**config.mk**
```make
export PLATFORM = asap7
export DESIGN_NAME = fp_addsub_pipe
export DESIGN_NICKNAME = d
export VERILOG_FILES = /design/src/rtl/fp_addsub_pipe.sv
export SDC_FILE = /design/constraint.sdc
export NUM_CORES = 1
export LEC_CHECK = 0
export ABC_AREA = 0
export ABC_CLOCK_PERIOD_IN_PS = 720
export BUFFER_PORTS_ARGS = -buffer_cell BUFx2_ASAP7_75t_R
export CORE_MARGIN = 1
export CORE_UTILIZATION = 40
export CORNER = BC
export DETAILED_ROUTE_END_ITERATION = 16
export SLEW_MARGIN = 25
export SYNTH_ARGS = -nofsm -noshare
export SYNTH_HDL_FRONTEND = slang
export SYNTH_SLANG_ARGS = --single-unit
```
**constraint.sdc**
```tcl
# times in ps, capacitances in fF
create_clock -name clk -period 720 [get_ports clk]
set_input_delay 108 -clock clk [delete_from_list [all_inputs] [get_ports clk]]
set_output_delay 108 -clock clk [all_outputs]
set_load 2 [all_outputs]
```
**src/rtl/fp_addsub_pipe.sv**
```systemverilog
// fp_addsub_pipe: 3-stage pipelined floating-point add/subtract with compare,
// round-to-nearest-even, flush-to-zero inputs and a tag carried through.
module fp_addsub_pipe #(
    parameter int EXP_W = 8,
    parameter int MAN_W = 23,
    parameter int TAG_W = 5,
    localparam int W = 1 + EXP_W + MAN_W
) (
    input  logic             clk,
    input  logic             rst_n,
    input  logic             in_valid,
    output logic             in_ready,
    input  logic             op,
    input  logic [W-1:0]     a,
    input  logic [W-1:0]     b,
    input  logic [TAG_W-1:0] in_tag,
    output logic             out_valid,
    input  logic             out_ready,
    output logic [W-1:0]     result,
    output logic [1:0]       compare,
    output logic [2:0]       flags,
    output logic [TAG_W-1:0] out_tag
);
    localparam int SW = MAN_W + 4;
    localparam int LW = $clog2(SW + 1);
    localparam int EW = EXP_W + 2;
    localparam int RW = MAN_W + 2;
    localparam logic [EXP_W-1:0] EMAX = '1;
    localparam logic [W-1:0] QNAN = {1'b0, {EXP_W{1'b1}}, 1'b1, {(MAN_W-1){1'b0}}};

    logic advance;
    assign advance  = !out_valid || out_ready;
    assign in_ready = advance;

    logic             a_zero, b_zero, a_inf, b_inf, a_nan, b_nan, sa, sb, swap, inf_clash;
    logic             c1_spec, c1_inv;
    logic [W-1:0]     bx, xw, yw, c1_res;
    logic [W-2:0]     a_mag, b_mag;
    logic [1:0]       c1_cmp;
    logic [EXP_W-1:0] dexp;
    logic [SW-1:0]    xsig, ysig, yal;

    always_comb begin
        bx        = {b[W-1] ^ op, b[W-2:0]};
        a_zero    = a[W-2 -: EXP_W] == '0;
        b_zero    = b[W-2 -: EXP_W] == '0;
        a_inf     = a[W-2 -: EXP_W] == EMAX && a[MAN_W-1:0] == '0;
        b_inf     = b[W-2 -: EXP_W] == EMAX && b[MAN_W-1:0] == '0;
        a_nan     = a[W-2 -: EXP_W] == EMAX && a[MAN_W-1:0] != '0;
        b_nan     = b[W-2 -: EXP_W] == EMAX && b[MAN_W-1:0] != '0;
        inf_clash = a_inf && b_inf && a[W-1] != bx[W-1];
        c1_inv    = (a_nan && !a[MAN_W-1]) || (b_nan && !b[MAN_W-1]) || inf_clash;
        c1_spec   = a_nan || b_nan || a_inf || b_inf || a_zero || b_zero;
        c1_res    = (a_nan || b_nan || inf_clash) ? QNAN :
                    a_inf ? a :
                    b_inf ? bx :
                    (a_zero && b_zero) ? {a[W-1] & bx[W-1], {(W-1){1'b0}}} :
                    a_zero ? bx : a;
        // compare uses the original b with zeros folded to +0
        a_mag     = a_zero ? '0 : a[W-2:0];
        b_mag     = b_zero ? '0 : b[W-2:0];
        sa        = a[W-1] && a_mag != '0;
        sb        = b[W-1] && b_mag != '0;
        c1_cmp    = (a_nan || b_nan) ? 2'd3 :
                    (a_mag == b_mag && sa == sb) ? 2'd2 :
                    (sa != sb) ? {1'b0, sa} :
                    ((a_mag > b_mag) ^ sa) ? 2'd0 : 2'd1;
        swap      = b[W-2:0] > a[W-2:0];
        xw        = swap ? bx : a;
        yw        = swap ? a : bx;
        dexp      = xw[W-2 -: EXP_W] - yw[W-2 -: EXP_W];
        xsig      = {1'b1, xw[MAN_W-1:0], 3'b000};
        ysig      = {1'b1, yw[MAN_W-1:0], 3'b000};
        yal       = int'(dexp) >= MAN_W + 3 ? SW'(1) :
                    (ysig >> dexp) | SW'(|(ysig & ~({SW{1'b1}} << dexp)));
    end

    logic             v1, spec1, inv1, sub1, sgn1;
    logic [TAG_W-1:0] tag1;
    logic [W-1:0]     res1;
    logic [1:0]       cmp1;
    logic [EXP_W-1:0] exp1;
    logic [SW-1:0]    xsig1, ysig1;

    always_ff @(posedge clk or negedge rst_n) begin
        if (!rst_n) begin
            v1    <= 1'b0;
            spec1 <= 1'b0;
            inv1  <= 1'b0;
            sub1  <= 1'b0;
            sgn1  <= 1'b0;
            tag1  <= '0;
            res1  <= '0;
            cmp1  <= '0;
            exp1  <= '0;
            xsig1 <= '0;
            ysig1 <= '0;
        end else if (advance) begin
            v1    <= in_valid;
            spec1 <= c1_spec;
            inv1  <= c1_inv;
            sub1  <= xw[W-1] != yw[W-1];
            sgn1  <= xw[W-1];
            tag1  <= in_tag;
            res1  <= c1_res;
            cmp1  <= c1_cmp;
            exp1  <= xw[W-2 -: EXP_W];
            xsig1 <= xsig;
            ysig1 <= yal;
        end
    end

    logic [SW:0] c2_sum;
    assign c2_sum = sub1 ? {1'b0, xsig1} - {1'b0, ysig1} : {1'b0, xsig1} + {1'b0, ysig1};

    logic             v2, spec2, inv2, sgn2;
    logic [TAG_W-1:0] tag2;
    logic [W-1:0]     res2;
    logic [1:0]       cmp2;
    logic [EXP_W-1:0] exp2;
    logic [SW:0]      sum2;

    always_ff @(posedge clk or negedge rst_n) begin
        if (!rst_n) begin
            v2    <= 1'b0;
            spec2 <= 1'b0;
            inv2  <= 1'b0;
            sgn2  <= 1'b0;
            tag2  <= '0;
            res2  <= '0;
            cmp2  <= '0;
            exp2  <= '0;
            sum2  <= '0;
        end else if (advance) begin
            v2    <= v1;
            spec2 <= spec1;
            inv2  <= inv1;
            sgn2  <= sgn1;
            tag2  <= tag1;
            res2  <= res1;
            cmp2  <= cmp1;
            exp2  <= exp1;
            sum2  <= c2_sum;
        end
    end

    function automatic logic [LW-1:0] lzc(input logic [SW-1:0] v);
        lzc = LW'(SW);
        for (int i = 0; i < SW; i++)
            if (v[i]) lzc = LW'(SW - 1 - i);
    endfunction

    logic            carry, rup, inx, uf, ovf;
    logic [LW-1:0]   nlz;
    logic [SW-1:0]   mn;
    logic [EW-1:0]   en, er;
    logic [RW-1:0]   mr;
    logic [MAN_W-1:0] fm;
    logic [W-1:0]    c3_res;
    logic [2:0]      c3_flags;

    always_comb begin
        carry    = sum2[SW];
        nlz      = lzc(sum2[SW-1:0]);
        mn       = carry ? {sum2[SW:2], sum2[1] | sum2[0]} : sum2[SW-1:0] << nlz;
        en       = carry ? {2'b00, exp2} + EW'(1) : {2'b00, exp2} - EW'(nlz);
        // mn[2:0] are guard, round, sticky; mn[3] is the result lsb
        rup      = mn[2] && (mn[1] || mn[0] || mn[3]);
        inx      = |mn[2:0];
        mr       = {1'b0, mn[SW-1:3]} + RW'(rup);
        er       = en + EW'(mr[RW-1]);
        fm       = mr[RW-1] ? mr[MAN_W:1] : mr[MAN_W-1:0];
        uf       = en[EW-1] || en == '0;
        ovf      = !uf && er >= {2'b00, EMAX};
        c3_res   = spec2 ? res2 :
                   sum2 == '0 ? '0 :
                   uf ? {sgn2, {(W-1){1'b0}}} :
                   ovf ? {sgn2, EMAX, {MAN_W{1'b0}}} :
                   {sgn2, er[EXP_W-1:0], fm};
        c3_flags = spec2 ? {inv2, 2'b00} :
                   sum2 == '0 ? 3'b000 :
                   uf ? 3'b001 :
                   ovf ? 3'b011 : {2'b00, inx};
    end

    always_ff @(posedge clk or negedge rst_n) begin
        if (!rst_n) begin
            out_valid <= 1'b0;
            result    <= '0;
            compare   <= '0;
            flags     <= '0;
            out_tag   <= '0;
        end else if (advance) begin
            out_valid <= v2;
            result    <= c3_res;
            compare   <= cmp2;
            flags     <= c3_flags;
            out_tag   <= tag2;
        end
    end
endmodule

```
==> results of run 1 <==
registers in the layout, indices dropped and copies added (netlist names), 5 cells and up:
| name | flops |
|---|---|
| result | 32 |
| res2 | 32 |
| xsig1 | 24 |
| out_tag | 5 |
| tag1 | 5 |
| exp1 | 8 |
| ysig1 | 27 |
| res1 | 32 |
| exp2 | 8 |
| tag2 | 5 |
| sum2 | 28 |
cells in the final DEF (no fill, tap or decap), types with 22 or more instances in the layout:
cell	synthesis	final
AND2x2	185	185
AO21x2	22	22
OAI21x1	69	69
BUFx2	193	117
OR4x1	33	33
XOR2x2	36	36
TIEHIx1	1	225
AOI21x1	74	74
AO32x1	22	22
NOR2x1	65	64
AO21x1	265	265
AO211x2	28	28
AO221x1	33	33
XNOR2x2	64	64
OA211x2	132	132
INVx1	203	202
MAJx2	56	56
OA21x2	156	156
OR3x1	113	113
OR2x2	66	66
DFFASRHQNx1	225	225
AO22x1	56	56
AND3x1	70	70
NAND2x1	167	167
synth_stat cells (18+ instances only):
cell type	instances
XOR2x2	36
AO32x1	22
AO22x1	56
DFFASRHQNx1	225
AND4x1	19
NAND2x1	167
INVx1	203
AO211x2	28
AND2x2	185
OA21x2	156
AND3x1	70
AOI21x1	74
OR4x1	33
AO221x1	33
OA211x2	132
XNOR2x2	64
OA22x2	18
OR3x1	113
AO21x2	22
NOR2x1	65
OAI21x1	69
BUFx2	193
AO21x1	265
MAJx2	56
OR2x2	66
cells by family after synthesis:
group	count (synthesis)	synth area share [%]
AO/OA/AOI/OAI	952	35.52
adder cells (fa/ha/maj)	60	2.607
buffers and inverters	408	7.783
AND/OR/NAND/NOR	752	21.72
other	1	0.01396
flip-flops	225	27.23
XOR/XNOR	100	5.120
power breakdown:
| part | internal (mW) | leakage [nW] | switching, mW |
|---|---|---|---|
| registers | 0.644 | 26.2 | 0.227 |
| logic | 1.02 | 150 | 1.01 |
| clock network | 0.198 | 5.56 | 0.188 |
| total | 1.86 | 182 | 1.42 |
final timing paths:
path,to,startpoint,depth (start not counted)
max,result[18],sum2[3],19
min reg2reg,out_valid,v2,1
max reg2reg,result[18],sum2[3],19
min,out_valid,v2,1
min in group asynchronous,ysig1[26],rst_n,1
max in group asynchronous,ysig1[11],rst_n,2
metrics by stage:
| stage | hold WS (ps) | power, mW | setup slack, ps | util (%) |
|---|---|---|---|---|
| 3_3_place_gp | 36.93 | 2.873 | 69.65 | 41.99 |
| 5_1_grt | 34.44 | 3.382 | 60.48 | 42.82 |
| 2_1_floorplan | 35.57 | 2.618 | 143.0 | - |
| 6_report | 37.51 | 3.284 | 74.97 | 42.82 |
| 4_1_cts | 35.76 | 3.271 | 89.84 | 42.78 |
| 3_5_place_dp | 37.36 | 2.887 | 67.87 | 41.99 |
metal layers:
layer  vias to the layer above  global-route usage (%)  routed length, um
M7                           -                       0                  0
M6                           0                       0                  0
M5                           0                   1.689                183
M4                         172                   2.199                906
M3                        1772                   23.47               4326
M2                       14370                   27.29               3266
M1                        9058                       -                  -
area by class of cell:
cell class | instances | share of cell area [%]
Clock inverter | 8 | 0.3772
Timing Repair Buffer | 141 | 3.351
Inverter | 204 | 2.697
Sequential cell | 225 | 25.66
Clock buffer | 18 | 1.460
Tap cell | 258 | 2.263
Tie cell | 225 | 2.960
Multi-Input combinational cell | 1864 | 61.23
worst register-to-register path, stage by stage, from the launching register on:
cell	delay, ps
DFFASRHQNx1	63
NAND2x1	27
OA211x2	24
OA21x2	15
OA211x2	18
OA211x2	22
OA21x2	21
OA21x2	37
INVx1	26
BUFx3	33
OA211x2	60
OR3x1	23
OA211x2	28
OR2x2	18
OR4x1	46
OR4x1	42
OR5x1	37
AO32x1	28
OA211x2	42
AO21x2	32
==> flow_metrics.env, run 1 <==
export IMPL_critPathKind="register to register"
export IMPL_grt_pass1_wl_um=12880
export IMPL_postCtsSetupRepairBufs=0
export IMPL_synth_warnings=1
export IMPL_drt_iter0_drc=784
export IMPL_cts_resized=0
export IMPL_insertion_delay_ps=66
export IMPL_initial_utilization_pct=40.34
export IMPL_cts_root_buf="BUFx8"
export IMPL_drc=0
export IMPL_routed_wl_um=8683
export IMPL_fmax_ghz=1.550
export IMPL_die_y_um=29.98
export IMPL_die_x_um=29.98
export IMPL_max_cap_violations=0
export IMPL_hold_buffers=0
export IMPL_clock_sinks=225
export IMPL_fp_row_count=103
export IMPL_end_kind="register"
export IMPL_place_detailed_hpwl_um=6627
export IMPL_postPlaceCellArea_sq_um=326.0
export IMPL_ys_ff_latch=225
export IMPL_clockBufferDepth=3
export IMPL_peakVddDrop_mv=2.905
export IMPL_path_clk_slew_ps=14
export IMPL_slew_violations=0
export IMPL_dieArea_sq_um=899.0
export IMPL_worst_setup_path_start_kind="register"
export IMPL_gp_congestion=0.6422
export IMPL_core_sq_um=776.4
export IMPL_required_ps=780
export IMPL_clock_skew_ps=6.665
export IMPL_grt_ovfl_total=0
export IMPL_ys_top_cells_by_area="DFFASRHQNx1 (27%), AO21x1 (7.4%), AND2x2 (5.2%)"
export IMPL_synthCells=2498
export IMPL_synth_largest_area_cell="DFFASRHQNx1"
export IMPL_grt_use_total_pct=11.26
export IMPL_crit_path_top_delay_cell="DFFASRHQNx1"
export IMPL_max_stage_delay_ps=63
export IMPL_hold_viol_final=0
export IMPL_drive_gt1_share_pct=36.39
export IMPL_io_pins=118
export IMPL_fin_area_sq_um=332.4
export IMPL_ys_types=46
export IMPL_htreeDepth=1
export IMPL_antennaDiodeCount=0
export IMPL_dp_cells=2916
export IMPL_layout_cells_non_filler=2943
export IMPL_synthArstFlopShare_pct=100.0
export IMPL_rsz0062_at_grt="false"
export IMPL_io_buffers=117
export IMPL_crit_chain="NAND2x1 > OA211x2 > OA21x2 > OA211x2 > OA211x2 > OA21x2 > OA21x2 > INVx1 > BUFx3 > OA211x2 > OR3x1 > OA211x2 > OR2x2 > OR4x1 > OR4x1 > OR5x1 > AO32x1 > OA211x2 > AO21x2"
export IMPL_worstMarginPinSlew_ps=242.2
export IMPL_drtPass1Iterations=4
export IMPL_leakage_nw=182.1
export IMPL_ant_nets=0
export IMPL_fin_nets=2754
export IMPL_cp_num_buf_inv=2
export IMPL_critPathMaxFanout=27
export IMPL_nFillCells=3966
export IMPL_min_period_over_period_pct=89.59
export IMPL_crit_top_cell="OA211x2"
export IMPL_cts_tree="done"
export IMPL_status="finished, final reports clean"
export IMPL_syn_cell_area_sq_um=313.2
export IMPL_power_density_mw_per_mm2=9879
export IMPL_critPathTopFamily="compound AO/OA/AOI/OAI gates"
export IMPL_synth_top_area_share_pct=27.23
export IMPL_setup_violations=0
export IMPL_avgViaCountPerCell=8.622
export IMPL_grt_pass1_vias=21830
export IMPL_setup_tns_ps=0
export IMPL_cts_made_buffers=15
export IMPL_synth_seq_area_share_pct=27.23
export IMPL_grt_max_degree=119
export IMPL_regArea_sq_um=85.29
export IMPL_relSlewSlack_pct=24.31
export IMPL_rrSetupSlack_ps=75
export IMPL_avgSynthCellArea_sq_um=0.1254
export IMPL_arrival_ps=705
export IMPL_wire_per_inst_um=2.950
export IMPL_vias=25380
export IMPL_holdCritPathClass="register to register"
export IMPL_areaGrowthSynthToFinish_pct=6.135
export IMPL_fin_crit_ps=645.0
export IMPL_multi_input_area_sq_um=203.6
export IMPL_ys_flop_type="DFFASRHQNx1"
(Power assumes the default switching activity.)
==> inputs of run 2 (changes only) <==
--- a/config.mk
+++ b/config.mk
@@ -8,6 +8,7 @@
 export ABC_AREA = 0
 export ABC_CLOCK_PERIOD_IN_PS = 720
 export BUFFER_PORTS_ARGS = -buffer_cell BUFx2_ASAP7_75t_R
+export CORE_ASPECT_RATIO = 1.1
 export CORE_MARGIN = 1
 export CORE_UTILIZATION = 40
 export CORNER = BC
==> run 2 against run 1 <==
Compared with the run above:
- cell count is 0.44% higher
- sequential cell count stayed put
- combinational power hardly changed
- sequential share of layout area hardly changed
- sequential power hardly changed
- clock-buffer cell count is 2 higher
- power is 0.50% lower
- critical path depth stayed put
- critical path type unchanged
==> flow_metrics.env, run 2 (synthesis results as in run 1) <==
export IMPL_status="finished, final reports clean"
export IMPL_relSlewSlack_pct=31.52
export IMPL_crit_start="sum2[3]"
export IMPL_wire_per_inst_um=2.962
export IMPL_postPlaceCellArea_sq_um=326.4
export IMPL_layout_common_cells="AO21x1 (265), DFFASRHQNx1 (225), TIEHIx1 (225), INVx1 (202), AND2x2 (185)"
export IMPL_peakVddDrop_mv=3.338
export IMPL_fin_crit_ps=642.7
export IMPL_path_clk_slew_ps=19
export IMPL_cts_resized=0
export IMPL_htreeDepth=1
export IMPL_power_density_mw_per_mm2=9823
export IMPL_leakage_nw=182.1
export IMPL_setup_worst_path_end="result[21]"
export IMPL_critPathKind="register to register"
export IMPL_setup_tns_ps=0
export IMPL_io_buffers=117
export IMPL_cts_root_buf="BUFx8"
export IMPL_r2r_cells=19
export IMPL_grt_pass1_wl_um=13000
export IMPL_required_ps=778
export IMPL_crit_path_top_delay_cell="DFFASRHQNx1"
export IMPL_gp_congestion=0.6330
export IMPL_max_stage_delay_ps=64
export IMPL_place_ws_ps=70.93
export IMPL_clock_skew_ps=7.052
export IMPL_antennaDiodeCount=0
export IMPL_top_regs="res1 (32), res2 (32), result (32)"
export IMPL_clockBufferDepth=3
export IMPL_fin_nets=2756
export IMPL_p_switching_mw=1.403
export IMPL_drive_gt1_share_pct=36.39
export IMPL_multi_input_area_sq_um=203.6
export IMPL_grt_ovfl_total=0
export IMPL_critPathMaxFanout=28
export IMPL_ant_nets=0
export IMPL_drc=0
export IMPL_grt_use_total_pct=11.33
export IMPL_place_detailed_hpwl_um=6690
export IMPL_cts_made_buffers=14
export IMPL_avgViaCountPerCell=8.574
export IMPL_worst_setup_path_start_kind="register"
export IMPL_holdCritPathClass="register to register"
export IMPL_max_cap_violations=0
export IMPL_rsz0062_at_grt="false"
export IMPL_p_sw_share_pct=42.92
export IMPL_rrSetupSlack_ps=77
export IMPL_worstSetupPathDepth=19
export IMPL_drtPass1Iterations=4
export IMPL_hold_buffers=0
export IMPL_r2r_start="sum2[3]"
export IMPL_p_comb_share_pct=61.8
export IMPL_io_pins=118
export IMPL_grt_pass1_vias=22130
export IMPL_clock_sinks=225
export IMPL_dieArea_sq_um=899.1
export IMPL_worstMarginPinSlew_ps=219.1
export IMPL_critPathTopFamily="compound AO/OA/AOI/OAI gates"
export IMPL_slew_violations=0
export IMPL_pwr_share_seq_pct=26.7
export IMPL_setup_violations=0
export IMPL_postCtsSetupRepairBufs=0
export IMPL_core_sq_um=776.3
export IMPL_end_kind="register"
export IMPL_fin_area_sq_um=332.7
export IMPL_initial_utilization_pct=40.35
export IMPL_fp_row_count=108
export IMPL_grt_max_degree=118
export IMPL_postLayoutCoreUtil_pct=42.86
export IMPL_setup_slack_ps=77.28
export IMPL_die_x_um=28.68
export IMPL_min_period_over_period_pct=89.27
export IMPL_layout_commonest_cell="AO21x1"
export IMPL_routed_wl_um=8755
export IMPL_drt_iter0_drc=757
export IMPL_cp_num_buf_inv=2
export IMPL_die_y_um=31.35
export IMPL_areaGrowthSynthToFinish_pct=6.214
export IMPL_crit_chain="NAND2x1 > OA211x2 > OA21x2 > OA211x2 > OA211x2 > OA21x2 > OA21x2 > INVx1 > BUFx3 > OR3x1 > AO221x1 > OA21x2 > OR4x2 > OR4x1 > OR4x1 > OR5x1 > AO32x1 > OA211x2 > AO21x2"
export IMPL_p_int_mw=1.865
export IMPL_vias=25350
export IMPL_arrival_ps=700
export IMPL_cts_tree="done"
export IMPL_reg2reg_to="result[21]"
export IMPL_regArea_sq_um=85.29
export IMPL_clkPwrFrac_pct=11.4
export IMPL_fmax_ghz=1.556
export IMPL_insertion_delay_ps=68
export IMPL_nFillCells=4009
export IMPL_hold_viol_final=0
run 2: power by group through the flow:
stage	Sequential, mW	Combinational [mW]	Clock [mW]
floorplan	0.761	1.86	0
global placement	0.880	1.99	0
detailed placement	0.883	2.00	0
CTS	0.873	2.01	0.377
global route	0.886	2.09	0.390
finish	0.874	2.02	0.374
run 2: worst min path at each step:
stage          slack [ps]  cells after the start        end     from
2_1_floorplan          36                      1  out_valid       v2
3_3_place_gp           37                      1  out_valid       v2
3_5_place_dp           37                      1  out_valid       v2
4_1_cts                35                      1  out_valid       v2
5_1_grt                32                      1    res2[0]    rst_n
6_report               35                      1    exp2[6]  exp1[6]
run 2: layer usage:
| metal | routed length (um) | vias up | track usage (%) |
|---|---|---|---|
| M1 | - | 9060 | - |
| M2 | 3224 | 14270 | 26.23 |
| M3 | 4447 | 1804 | 24.35 |
| M4 | 811 | 211 | 1.906 |
| M5 | 272 | 2 | 2.365 |
| M6 | 0 | 0 | 0 |
| M7 | 0 | - | 0 |
run 2: final cells by class:
class	count	share of cell area, %
Tie cell	225	2.958
Timing Repair Buffer	144	3.462
Tap cell	271	2.375
Inverter	204	2.695
Multi-Input combinational cell	1864	61.19
Sequential cell	225	25.64
Clock inverter	3	0.1490
Clock buffer	20	1.534
run 2: through the flow:
| step | std cells | hold WS, ps | total power, mW |
|---|---|---|---|
| 6_report | 2956 | 34.73 | 3.268 |
| 5_1_grt | 2956 | 32.17 | 3.363 |
| 3_3_place_gp | 2931 | 36.71 | 2.871 |
| 3_5_place_dp | 2931 | 37.48 | 2.884 |
| 4_1_cts | 2954 | 35.24 | 3.255 |
| 2_1_floorplan | 2722 | 35.57 | 2.618 |
==> inputs of run 3 (changes only) <==
--- a/config.mk
+++ b/config.mk
@@ -13,6 +13,7 @@
 export CORE_UTILIZATION = 40
 export CORNER = BC
 export DETAILED_ROUTE_END_ITERATION = 16
+export RECOVER_POWER = 25
 export SLEW_MARGIN = 25
 export SYNTH_ARGS = -nofsm -noshare
 export SYNTH_HDL_FRONTEND = slang
==> run 3 against run 2 <==
Compared with the run above:
- non-clock buffer count unchanged
- combinational power about the same
- clock power about the same
- via count about the same
- worst hold slack better by 0.44 ps
- sequential cell count unchanged
- critical path depth unchanged
- register-to-register slack barely moved
- clock-buffer cell count is the same
- sequential share of layout area about the same
- first-iteration DRC count down 2.1%
- largest power group unchanged
==> flow_metrics.env, run 3 (synthesis results as in run 1) <==
export IMPL_p_total_mw=3.265
export IMPL_layout_commonest_cell="AO21x1"
export IMPL_holdCritPathClass="register to register"
export IMPL_avgViaCountPerCell=8.566
export IMPL_place_detailed_hpwl_um=6690
export IMPL_critPathKind="register to register"
export IMPL_ant_nets=0
export IMPL_fin_area_sq_um=332.1
export IMPL_drtPass1Iterations=4
export IMPL_crit_chain="NAND2x1 > OA211x2 > OA21x2 > OA211x2 > OA211x2 > OA21x2 > OA21x2 > INVx1 > BUFx3 > OR3x1 > AO221x1 > OA21x2 > OR4x2 > OR4x1 > OR4x1 > OR5x1 > AO32x1 > OA211x2 > AO21x2"
export IMPL_drc=0
export IMPL_crit_path_top_delay_cell="DFFASRHQNx1"
export IMPL_insertion_delay_ps=68
export IMPL_clock_skew_ps=6.906
export IMPL_grt_max_degree=118
export IMPL_nFillCells=4011
export IMPL_crit_start="sum2[3]"
export IMPL_setup_violations=0
export IMPL_die_x_um=28.68
export IMPL_cts_tree="done"
export IMPL_required_ps=778
export IMPL_layout_common_cells="AO21x1 (265), DFFASRHQNx1 (225), TIEHIx1 (225), INVx1 (202), AND2x2 (185)"
export IMPL_vias=25320
export IMPL_setup_slack_ps=76.71
export IMPL_wire_per_inst_um=2.964
export IMPL_arrival_ps=701
export IMPL_drive_gt1_share_pct=36.39
export IMPL_grt_ovfl_total=0
export IMPL_min_period_over_period_pct=89.35
export IMPL_reg2reg_to="result[21]"
export IMPL_postPlaceCellArea_sq_um=326.4
export IMPL_top_regs="res1 (32), res2 (32), result (32)"
export IMPL_fp_row_count=108
export IMPL_hold_slack_ps=35.16
export IMPL_critPathMaxFanout=28
export IMPL_layout_cells_non_filler=2956
export IMPL_cts_made_buffers=14
export IMPL_postLayoutCoreUtil_pct=42.78
export IMPL_slew_violations=0
export IMPL_core_sq_um=776.3
export IMPL_place_ws_ps=70.93
export IMPL_grt_pass1_vias=22130
export IMPL_htreeDepth=1
export IMPL_antennaDiodeCount=0
export IMPL_hold_viol_final=0
export IMPL_cts_resized=0
export IMPL_r2r_start="sum2[3]"
export IMPL_die_y_um=31.35
export IMPL_grt_use_total_pct=11.33
export IMPL_clockBufferDepth=3
export IMPL_fin_nets=2756
export IMPL_gp_congestion=0.6330
export IMPL_drt_iter0_drc=741
export IMPL_io_buffers=117
export IMPL_status="finished, final reports clean"
export IMPL_worstMarginPinSlew_ps=225.2
export IMPL_leakage_nw=181.5
export IMPL_cts_root_buf="BUFx8"
export IMPL_dieArea_sq_um=899.1
export IMPL_clock_sinks=225
export IMPL_fin_crit_ps=643.3
export IMPL_routed_wl_um=8762
export IMPL_dp_cells=2931
export IMPL_fmax_ghz=1.555
export IMPL_path_clk_slew_ps=19
export IMPL_relSlewSlack_pct=29.62
export IMPL_peakVddDrop_mv=3.335
export IMPL_setup_worst_path_end="result[21]"
export IMPL_grt_pass1_wl_um=13000
export IMPL_power_density_mw_per_mm2=9830
export IMPL_hold_buffers=0
export IMPL_postCtsSetupRepairBufs=0
export IMPL_setup_tns_ps=0
export IMPL_rrSetupSlack_ps=77
export IMPL_initial_utilization_pct=40.35
export IMPL_worst_setup_path_start_kind="register"
export IMPL_io_pins=118
export IMPL_end_kind="register"
export IMPL_rsz0062_at_grt="false"
export IMPL_r2r_cells=19
export IMPL_areaGrowthSynthToFinish_pct=6.033
export IMPL_max_cap_violations=0
export IMPL_max_stage_delay_ps=64
==> run 3: cell types whose count changed in the layout (fill, tap and decap cells not counted) <==
cell	delta
BUFx2	+5
BUFx16f	-2
BUFx3	-2
BUFx4f	-1
==> run 3: area by class of cell <==
cell class | count | area, sq um | share of cell area [%]
Tap cell | 271 | 7.902 | 2.379
Clock buffer | 20 | 5.103 | 1.537
Sequential cell | 225 | 85.29 | 25.68
Timing Repair Buffer | 144 | 10.95 | 3.297
Multi-Input combinational cell | 1864 | 203.6 | 61.29
Inverter | 204 | 8.967 | 2.700
Clock inverter | 3 | 0.4957 | 0.1493
Tie cell | 225 | 9.842 | 2.963
==> run 3: worst min-delay path by stage <==
stage / start / end / slack (ps) / depth (start not counted)
2_1_floorplan: v2 / out_valid / 36 / 1
3_3_place_gp: v2 / out_valid / 37 / 1
3_5_place_dp: v2 / out_valid / 37 / 1
4_1_cts: v2 / out_valid / 35 / 1
5_1_grt: v2 / out_valid / 37 / 1
6_report: exp1[6] / exp2[6] / 35 / 1
==> run 3: routing by layer <==
layer  share of wire (%)  routed length (um)  global-route usage (%)  up-vias
M4                   9.5                 833                   1.906      185
M6                     0                   0                       0        0
M3                    51                4474                   24.35     1810
M7                     0                   0                       0        -
M2                    36                3197                   26.23    14260
M5                   2.9                 256                   2.365        2
M1                     -                   -                       -     9060
==> run 3: where the power goes <==
group          switching [mW]  total, mW  internal [mW]  leakage (nW)
clock network           0.174      0.373          0.199          5.26
registers               0.230      0.875          0.644          26.2
logic                   0.996       2.02           1.02           150
total                    1.40       3.26           1.86           181
==> run 3: critical path, delay by kind of cell, from the launching register on <==
family	cells	cell delay [ps]
AO/OA/AOI/OAI	11	271
AND/OR/NAND/NOR	6	228
flip-flops	1	64
buffers and inverters	2	61
